File: src/rtl/sonic_ranger_pkg.sv
// Shared types and constants for the ultrasonic ranger: result width,
// the "no object" sentinel, the µs-per-cm divisor and the FSM state set.
package sonic_ranger_pkg;

  localparam int DIST_W = 20;
  localparam logic [DIST_W-1:0] DIST_NONE = 20'hFFFFF;
  // Highest real reading; one below the sentinel so a long echo never looks like "no object".
  localparam logic [DIST_W-1:0] CM_SAT = 20'hFFFFE;
  localparam int CM_PER_US_DIV = 58;

  typedef enum logic [2:0] {
    IDLE,
    TRIG,
    WAIT_RISE,
    MEASURE,
    HOLD
  } ranger_state_e;

endpackage

File: src/rtl/sonic_ranger_tick.sv
// Free-running microsecond strobe: one-cycle tick every US_DIV clocks,
// restartable so the trigger pulse can be timed from a known phase.
module us_tick_gen #(
  parameter int US_DIV = 25
) (
  input  logic pclk,
  input  logic rst,
  input  logic clr,
  output logic tick
);

  localparam int CW = (US_DIV > 1) ? $clog2(US_DIV) : 1;
  localparam logic [CW-1:0] LAST = CW'(US_DIV - 1);

  logic [CW-1:0] cnt_q, cnt_d;

  always_comb begin
    tick = (cnt_q == LAST);
    if (clr || tick) cnt_d = '0;
    else             cnt_d = cnt_q + 1'b1;
  end

  always_ff @(posedge pclk or posedge rst) begin
    if (rst) cnt_q <= '0;
    else     cnt_q <= cnt_d;
  end

endmodule

File: src/rtl/sonic_ranger.sv
// HC-SR04 style ranger: periodic trigger, echo width measurement in µs,
// conversion to cm and a sentinel result when the echo never completes.
module sonic_ranger
  import sonic_ranger_pkg::*;
#(
  parameter int CLK_FREQ_HZ = 25_000_000,
  parameter int TRIG_US     = 10,
  parameter int PERIOD_US   = 60_000,
  parameter int TIMEOUT_US  = 30_000
) (
  input  logic              pclk,
  input  logic              rst,
  input  logic              enable,
  input  logic              echo,
  output logic              trig,
  output logic [DIST_W-1:0] distance,
  output logic              valid,
  output logic              timeout
);

  localparam int US_DIV = CLK_FREQ_HZ / 1_000_000;
  localparam int PW = $clog2(PERIOD_US + 1);
  localparam int TW = $clog2(TIMEOUT_US + 1);
  localparam logic [PW-1:0] PERIOD_LIM = PW'(PERIOD_US);
  localparam logic [PW-1:0] TRIG_LIM   = PW'(TRIG_US);
  localparam logic [TW-1:0] TMO_LIM    = TW'(TIMEOUT_US);
  localparam logic [5:0]    SUB_LAST   = 6'(CM_PER_US_DIV - 1);

  ranger_state_e     state_q, state_d;
  logic [1:0]        echo_sync_q, echo_sync_d;
  logic              echo_prev_q, echo_prev_d;
  logic              trig_q, trig_d;
  logic              valid_q, valid_d;
  logic              timeout_q, timeout_d;
  logic [DIST_W-1:0] distance_q, distance_d;
  logic [DIST_W-1:0] cm_acc_q, cm_acc_d;
  logic [5:0]        sub58_q, sub58_d;
  logic [PW-1:0]     period_q, period_d, period_inc;
  logic [TW-1:0]     tmo_q, tmo_d, tmo_inc;
  logic              us_tick, tick_clr, echo_rise, echo_fall;

  us_tick_gen #(.US_DIV(US_DIV)) u_tick (
    .pclk (pclk),
    .rst  (rst),
    .clr  (tick_clr),
    .tick (us_tick)
  );

  // Next-state and datapath; exits compare against the incremented count
  // so the trigger width and period land exactly on the µs boundary.
  always_comb begin
    echo_sync_d = {echo_sync_q[0], echo};
    echo_prev_d = echo_sync_q[1];
    echo_rise   = echo_sync_q[1] & ~echo_prev_q;
    echo_fall   = ~echo_sync_q[1] & echo_prev_q;

    period_inc = (us_tick && period_q != PERIOD_LIM) ? period_q + 1'b1 : period_q;
    tmo_inc    = (us_tick && tmo_q != TMO_LIM) ? tmo_q + 1'b1 : tmo_q;

    state_d    = state_q;
    valid_d    = 1'b0;
    timeout_d  = timeout_q;
    distance_d = distance_q;
    cm_acc_d   = cm_acc_q;
    sub58_d    = sub58_q;
    period_d   = period_inc;
    tmo_d      = tmo_q;
    tick_clr   = 1'b0;

    unique case (state_q)
      IDLE: begin
        period_d = '0;
        if (enable) state_d = TRIG;
      end
      TRIG: begin
        if (period_inc >= TRIG_LIM) begin
          state_d = WAIT_RISE;
          tmo_d   = '0;
        end
      end
      WAIT_RISE: begin
        tmo_d = tmo_inc;
        if (tmo_q >= TMO_LIM) begin
          distance_d = DIST_NONE;
          timeout_d  = 1'b1;
          valid_d    = 1'b1;
          state_d    = HOLD;
        end else if (echo_rise) begin
          cm_acc_d = '0;
          sub58_d  = '0;
          state_d  = MEASURE;
        end
      end
      MEASURE: begin
        tmo_d = tmo_inc;
        if (us_tick) begin
          if (sub58_q == SUB_LAST) begin
            sub58_d = '0;
            if (cm_acc_q != CM_SAT) cm_acc_d = cm_acc_q + 1'b1;
          end else begin
            sub58_d = sub58_q + 1'b1;
          end
        end
        if (tmo_q >= TMO_LIM) begin
          distance_d = DIST_NONE;
          timeout_d  = 1'b1;
          valid_d    = 1'b1;
          state_d    = HOLD;
        end else if (echo_fall) begin
          distance_d = cm_acc_d;
          timeout_d  = 1'b0;
          valid_d    = 1'b1;
          state_d    = HOLD;
        end
      end
      HOLD: begin
        if (period_inc >= PERIOD_LIM) state_d = enable ? TRIG : IDLE;
      end
      default: state_d = IDLE;
    endcase

    if (state_d == TRIG && state_q != TRIG) begin
      period_d = '0;
      tick_clr = 1'b1;
    end
    trig_d = (state_d == TRIG);
  end

  always_ff @(posedge pclk or posedge rst) begin
    if (rst) begin
      state_q     <= IDLE;
      echo_sync_q <= '0;
      echo_prev_q <= 1'b0;
      trig_q      <= 1'b0;
      valid_q     <= 1'b0;
      timeout_q   <= 1'b0;
      distance_q  <= DIST_NONE;
      cm_acc_q    <= '0;
      sub58_q     <= '0;
      period_q    <= '0;
      tmo_q       <= '0;
    end else begin
      state_q     <= state_d;
      echo_sync_q <= echo_sync_d;
      echo_prev_q <= echo_prev_d;
      trig_q      <= trig_d;
      valid_q     <= valid_d;
      timeout_q   <= timeout_d;
      distance_q  <= distance_d;
      cm_acc_q    <= cm_acc_d;
      sub58_q     <= sub58_d;
      period_q    <= period_d;
      tmo_q       <= tmo_d;
    end
  end

  assign trig     = trig_q;
  assign valid    = valid_q;
  assign timeout  = timeout_q;
  assign distance = distance_q;

endmodule

File: config.mk
export PLATFORM = ihp-sg13g2
export DESIGN_NAME = sonic_ranger
export DESIGN_NICKNAME = d
export VERILOG_FILES = /design/src/rtl/sonic_ranger_pkg.sv /design/src/rtl/sonic_ranger_tick.sv /design/src/rtl/sonic_ranger.sv
export SDC_FILE = /design/constraint.sdc
export NUM_CORES = 1
export LEC_CHECK = 0
export BUFFER_PORTS_ARGS = -buffer_cell sg13g2_buf_2
export CORE_UTILIZATION = 35
export CTS_CLUSTER_DIAMETER = 50
export DETAILED_ROUTE_END_ITERATION = 10
export PLACE_DENSITY = 0.63
export SLEW_MARGIN = 20
export SYNTH_ARGS = -nofsm -noshare
export SYNTH_HDL_FRONTEND = slang
export SYNTH_SLANG_ARGS = --single-unit
File: constraint.sdc
create_clock -name pclk -period 2.1 [get_ports pclk]
set_input_delay 0.42 -clock pclk [delete_from_list [all_inputs] [get_ports pclk]]
set_output_delay 0.42 -clock pclk [all_outputs]
set_load 0.02 [all_outputs]
==> results of run 1 <==
-- cells in the final DEF (no fill, tap or decap) --
cell      instances
and3_1           10
inv_1            42
mux2_1            9
or4_1             3
dfrbpq_1         91
nand2_1          67
nand3b_1          2
o21ai_1          81
nand3_1          21
a21o_1            9
a21oi_1          22
buf_2            29
a221oi_1          3
and4_1            4
xnor2_1          16
nor2b_1           9
nor2_1           49
nand2b_1         13
and2_1           14
buf_1            44
inv_2             1
or2_1             8
or3_1             5
nor4_1            8
xor2_1           22
nor4_2            3
buf_16           16
buf_8             1
a22oi_1           8
nand4_1          11
nor3_2            1
nor3_1           18
-- stage by stage --
step | setup WS [ps] | total power [W] | instances | utilization, %
5_1_grt | 106 | 0.00442 | 640 | 39.3
2_1_floorplan | 567 | 0.00266 | 594 | -
3_3_place_gp | 325 | 0.00263 | 618 | 36.3
6_report | 268 | 0.00430 | 640 | 39.3
3_5_place_dp | 265 | 0.00264 | 618 | 36.3
4_1_cts | 259 | 0.00433 | 640 | 39.3
-- area by class of cell --
class,instances,area [um2],share of cell area [%]
sequential,91,4460,44.0
inverter,38,209,2.06
clock inverter,5,27.2,0.269
clock buffer,17,749,7.40
timing repair buffer,73,582,5.75
multi-input combinational,416,4100,40.5
-- cell usage after synthesis (all sizes together) (4+ instances only) --
master	count	area, um2
o21ai	81	735
nand3	21	191
xnor2	16	232
buf	49	501
a22oi	8	86.8
and3	10	127
a21oi	22	200
nand4	11	120
and2	14	127
nor4	11	152
nand2	67	486
and4	4	58.1
nor2	49	356
or3	5	63.5
dfrbpq	91	4460
or2	8	72.6
xor2	22	319
a21o	9	114
nor3	19	180
mux2	9	163
inv	38	207
nand2b	13	118
nor2b	9	81.6
-- layer usage --
| metal | share of wire [%] | routed length, um | up-vias |
|---|---|---|---|
| Metal1 | - | - | 2156 |
| Metal2 | 54 | 8100 | 1842 |
| Metal3 | 44 | 6540 | 63 |
| Metal4 | 1.9 | 284 | 0 |
| Metal5 | 0 | 0 | - |
-- cell families (layout without fill, tap and decap cells) --
family / count (synthesis) / count (layout)
AOI/OAI and AO/OA: 123 / 123
xor gates and xnor gates: 38 / 38
buffers and inverters: 87 / 133
DFF: 91 / 91
muxes: 9 / 9
and+or+nand+nor: 246 / 246
-- worst reg2reg max path, delay by kind of cell, from the launching register on --
family          cells  stage delay, ps
compound gates      2             250
buf+inv             1             180
flops               1             250
mux                 2             310
simple gates        3             750
-- power breakdown --
group | internal (W) | switching (W)
Sequential | 0.00242 | 0.0000524
Clock | 0.00115 | 0.000536
Combinational | 0.0000586 | 0.0000878
-- final timing paths --
| check | depth (start not counted) | slack, ps | end |
|---|---|---|---|
| worst min register to register | 0 | 190 | echo_sync_q[1] |
| min in group asynchronous | 2 | 380 | distance[7] |
| worst max register to register | 8 | 270 | tmo_q[5] |
| worst min-delay path | 0 | 190 | echo_sync_q[1] |
| worst max-delay path | 8 | 270 | tmo_q[5] |
| max in group asynchronous | 5 | 1160 | sub58_q[2] |
-- sequential cells by signal (all words and copies together) (netlist names), 2 cells and up --
signal and count:
cm_acc_q 20, distance 20, echo_sync_q 2, period_q 16, state_q 3, sub58_q 6
tmo_q 15, u_tick.cnt_q 5
==> metrics.cfg, run 1 <==
[setup_path]
cpMaxStageDelayCell = and4_1
cp.arrival_ps = 2010
critical_path_buf_inv_count = 1
crit_start = u_tick.cnt_q[0]
path_delay_family = simple AND/OR/NAND/NOR gates
crit_chain = nor3_2 -> and4_1 -> mux2_1 -> a221oi_1 -> nand3b_1 -> buf_1 -> o21ai_1 -> mux2_1
path_class = reg2reg
crit_required_ps = 2280
cp_common_cell = mux2_1
startpoint_type = flop
slowest_delay_ps = 310
worstSetupEndpointType = flop
r2r-start = u_tick.cnt_q[0]
worstPathMaxFanout = 8

[cts]
cts_max_path_buffers = 2
cts_buffers = 17
cts_hold_buffers = 0
cts_sinks = 91
post_cts.repair.setup_buffers = 0
cts_root_buf = buf_8
cts_max_level = 4
cts.clk_slew.worst_paths_ps = 30
cts_tree = built
cts-resized-gates = 0
clkLatencyLatePin_ps = 300

[timing]
timing.fmax_mhz = 546
worst_hold_slack_ps = 193
final_max_slew_viol_count = 0
slew_headroom_pct = 83.3
worst_slew_pin_slew_ps = 419
drv_fanout = 1
fin_crit_ps = 1830
skew_ps = 12.8
rsz0062_at_grt = no
hold_violations = 0
finalSetupViolations = 0
setup_tns_ps = 0
fin_crit_sh_pct = 87.2

[layout]
diodes = 0
area_growth_pct = 9.29
drive_gt1_share_pct = 7.97
nets = 641
finalInstanceArea_um2 = 10100
nFillCells = 1596

[place]
port-buffer-count = 26
hpwlAfterDp_mm = 11.3
routabilityCongestion = 0.475
dpl_cell_area_um2 = 9340

[hold_path]
holdCritPathClass = reg2reg
min_from = echo_sync_q[0]

[grt]
grt_pass1_wl_mm = 24.8
grt_max_degree = 17
grt.total_usage_pct = 5.29
grt_pass1_vias = 4102
grt_antenna_before_repair = 0
globalRouteOverflowTotal = 0
metal4_usage_pct = 0.0907
grt_use_metal2_pct = 13.2
grt-busiest-layer = Metal2
metal3_usage_pct = 8.38

[drt]
first_pass_iters = 4
vias = 4061
postRouteAntennaNets = 0
wl_per_cell_um = 23.3
postRouteWirelength_mm = 14.9
via_per_inst = 6.35
drc = 0
drt-initial-drc-count = 223

[synth]
synth_compound_area_share_pct = 12.7
synth-simple-area-share_pct = 23.8
synthMuxAreaShare_pct = 1.76
synth_flop_cell = dfrbpq_1
ys_seq_area_share_pct = 48.1
ys_seq_elements = 91
synth_area_per_cell_um2 = 15.6
synth_xor_area_share_pct = 5.96
synthCells = 594
yosysWarningCount = 1
syn_nets = 598
yosysUniqueCellTypes = 32
synth_comb_area_leader = simple AND/OR/NAND/NOR gates
syn_area_um2 = 9260

[run]
cap_violations = 0

[run_status]
violations = fanout limit
status = finished with violations

[floorplan]
taps = 0
fp.dieArea_um2 = 39100
io_pins = 27
rows = 42
core_um2 = 25800
die_y_um = 198
start_util_pct = 36.0
die_x_um = 198

[power_and_ir_drop]
pwr_density_cell_nw_per_um2 = 425
peakVddDrop_mv = 12.3
p_leak_nw = 1030

Note: power is estimated with default switching activity, not from simulation.
==> run 2: changes to the inputs <==
--- a/config.mk
+++ b/config.mk
@@ -5,6 +5,7 @@
 export SDC_FILE = /design/constraint.sdc
 export NUM_CORES = 1
 export LEC_CHECK = 0
+export ABC_AREA = 0
 export BUFFER_PORTS_ARGS = -buffer_cell sg13g2_buf_2
 export CORE_UTILIZATION = 35
 export CTS_CLUSTER_DIAMETER = 50
@@ -13,4 +14,5 @@
 export SLEW_MARGIN = 20
 export SYNTH_ARGS = -nofsm -noshare
 export SYNTH_HDL_FRONTEND = slang
+export SYNTH_HIERARCHICAL = 1
 export SYNTH_SLANG_ARGS = --single-unit
==> metrics.cfg, run 2 <==
[grt]
grt_pass1_wl_mm = 23.8
grt_max_degree = 17
grt_pass1_vias = 3904
grt.total_usage_pct = 5.19
grt_antenna_before_repair = 0
globalRouteOverflowTotal = 0

[synth]
synth_common_cells = 91 x dfrbpq_1, 72 x nand2_1, 57 x o21ai_1, 51 x nor2_1, 37 x inv_1
synth_area_per_cell_um2 = 16.0
syn_nets = 569
yosysUniqueCellTypes = 33
synth_flop_cell = dfrbpq_1
yosysMostFrequentCell = dfrbpq_1
yosys.area.top_type_share_pct = 49.4
synth_top_area_cell = dfrbpq_1
ys_seq_area_share_pct = 49.4
yosysWarningCount = 4
synthCells = 565
synth.top_cells.by_area = dfrbpq_1 49%, nand2_1 5.8%, o21ai_1 5.7%, nor2_1 4.1%, a21o_1 3.9%
ys_seq_elements = 91
syn_area_um2 = 9020

[cts]
cts_tree = built
cts-resized-gates = 0
cts_hold_buffers = 0
cts_max_level = 4
cts_buffers = 17
cts.clk_slew.worst_paths_ps = 30
cts_sinks = 91
cts_root_buf = buf_8
cts_max_path_buffers = 2
post_cts.repair.setup_buffers = 0
clkLatencyLatePin_ps = 300

[layout]
final-instance-count-excl-fill = 618
finalInstanceArea_um2 = 9950
area_growth_pct = 10.3
nets = 619
drive_gt1_share_pct = 9.39
final_common_cell = dfrbpq_1
diodes = 0
mostFrequentLayoutCells = 91 x dfrbpq_1, 72 x nand2_1, 57 x o21ai_1, 51 x nor2_1, 41 x inv_1

[timing]
fin_ws_ps = 217
rsz0062_at_grt = no
skew_ps = 4.03
timing.fmax_mhz = 531
slew_headroom_pct = 83.6
fin_crit_ps = 1880
fin_crit_sh_pct = 89.7
hold_violations = 0
finalSetupViolations = 0
final_max_slew_viol_count = 0
worst_slew_pin_slew_ps = 412
drv_fanout = 1
setup_tns_ps = 0

[power_and_ir_drop]
total_power_w = 0.00405
p_leak_nw = 1010
pwr_density_cell_nw_per_um2 = 406
peakVddDrop_mv = 6.31

[floorplan]
taps = 0
rows = 42
io_pins = 27
fp.dieArea_um2 = 38200
die_y_um = 196
core_um2 = 25400
die_x_um = 196
start_util_pct = 35.5

[run]
cap_violations = 0

[run_status]
status = finished with violations
violations = fanout limit

[setup_path]
worstSetupEndpointType = flop
crit_required_ps = 2270
cp.arrival_ps = 2060
worstPathMaxFanout = 8
startpoint_type = flop
path_class = reg2reg

[place]
dp.cells = 592
dpl_cell_area_um2 = 9140
hpwlAfterDp_mm = 10.8
routabilityCongestion = 0.460
port-buffer-count = 26
post-place-ws_ps = 140

[drt]
drt-initial-drc-count = 196
postRouteWirelength_mm = 14.4
drc = 0
vias = 3918
via_per_inst = 6.34
first_pass_iters = 4
wl_per_cell_um = 23.3
postRouteAntennaNets = 0

[hold_path]
holdCritPathClass = reg2reg

## run 2: changes by cell type after synthesis, sizes merged, moves of 5 or more
cell,before,now
and3,10,5
mux2,9,0
buf,49,38
nand3,21,27
xnor2,16,23
a22oi,8,1
o21ai,81,57
a21oi,22,12
nand2,67,72
a21o,9,28
## run 2: cell families after synthesis
logic type / Yosys count / synth area share (%)
and+or+nand+nor: 250 / 24.6
AOI/OAI and AO/OA: 102 / 11.6
DFF: 91 / 49.4
buffers and inverters: 75 / 6.74
xor gates and xnor gates: 47 / 7.56
## run 2: report_power, final
part / switching, W / internal (W) / total, W
sequential: 0.000000961 / 0.00233 / 0.00233
clock: 0.000532 / 0.00115 / 0.00168
combinational: 0.0000262 / 0.00000822 / 0.0000345
## run 2: critical path, cell delays in order (launching register included)
cell and delay [ps]:
dfrbpq_1 210, or2_2 170, nor3_1 180, buf_1 230
buf_1 160, and2_1 140, o21ai_1 80, nand4_1 50
and4_1 250, buf_1 210, nor2_1 70
## run 2: layout make-up
type | instances | area, um2
Clock buffer | 17 | 749
Clock inverter | 5 | 27.2
Fill cell | 1571 | 15400
Inverter | 37 | 203
Multi-Input combinational cell | 399 | 3960
Sequential cell | 91 | 4460
Timing Repair Buffer | 69 | 561
## run 2: final timing paths
check / from / endpoint / slack (ps) / depth (start not counted)
max in group asynchronous: rst / distance[19] / 1180 / 5
min: echo_sync_q[0] / echo_sync_q[1] / 200 / 0
min in group asynchronous: rst / u_tick/cnt_q[3] / 450 / 2
max reg2reg: u_tick/cnt_q[1] / tmo_q[5] / 220 / 10
min reg2reg: echo_sync_q[0] / echo_sync_q[1] / 200 / 0
max: u_tick/cnt_q[1] / tmo_q[5] / 220 / 10
## run 2: per-stage QoR
step | utilization (%) | hold WS (ps)
after CTS | 39.1 | 198
final | 39.2 | 196
after global placement | 36.0 | 191
after global routing | 39.2 | 191
after detailed placement | 36.0 | 190
after floorplan | - | 184
## run 2: per-layer routing
layer   part of all wire (%)  routed length, um  vias to the layer above  GRT usage (%)
Metal5                     0                  0                        -              0
Metal2                    54               7810                     1809           13.0
Metal4                   1.6                226                        0              0
Metal1                     -                  -                     2056              -
Metal3                    44               6350                       53           8.23
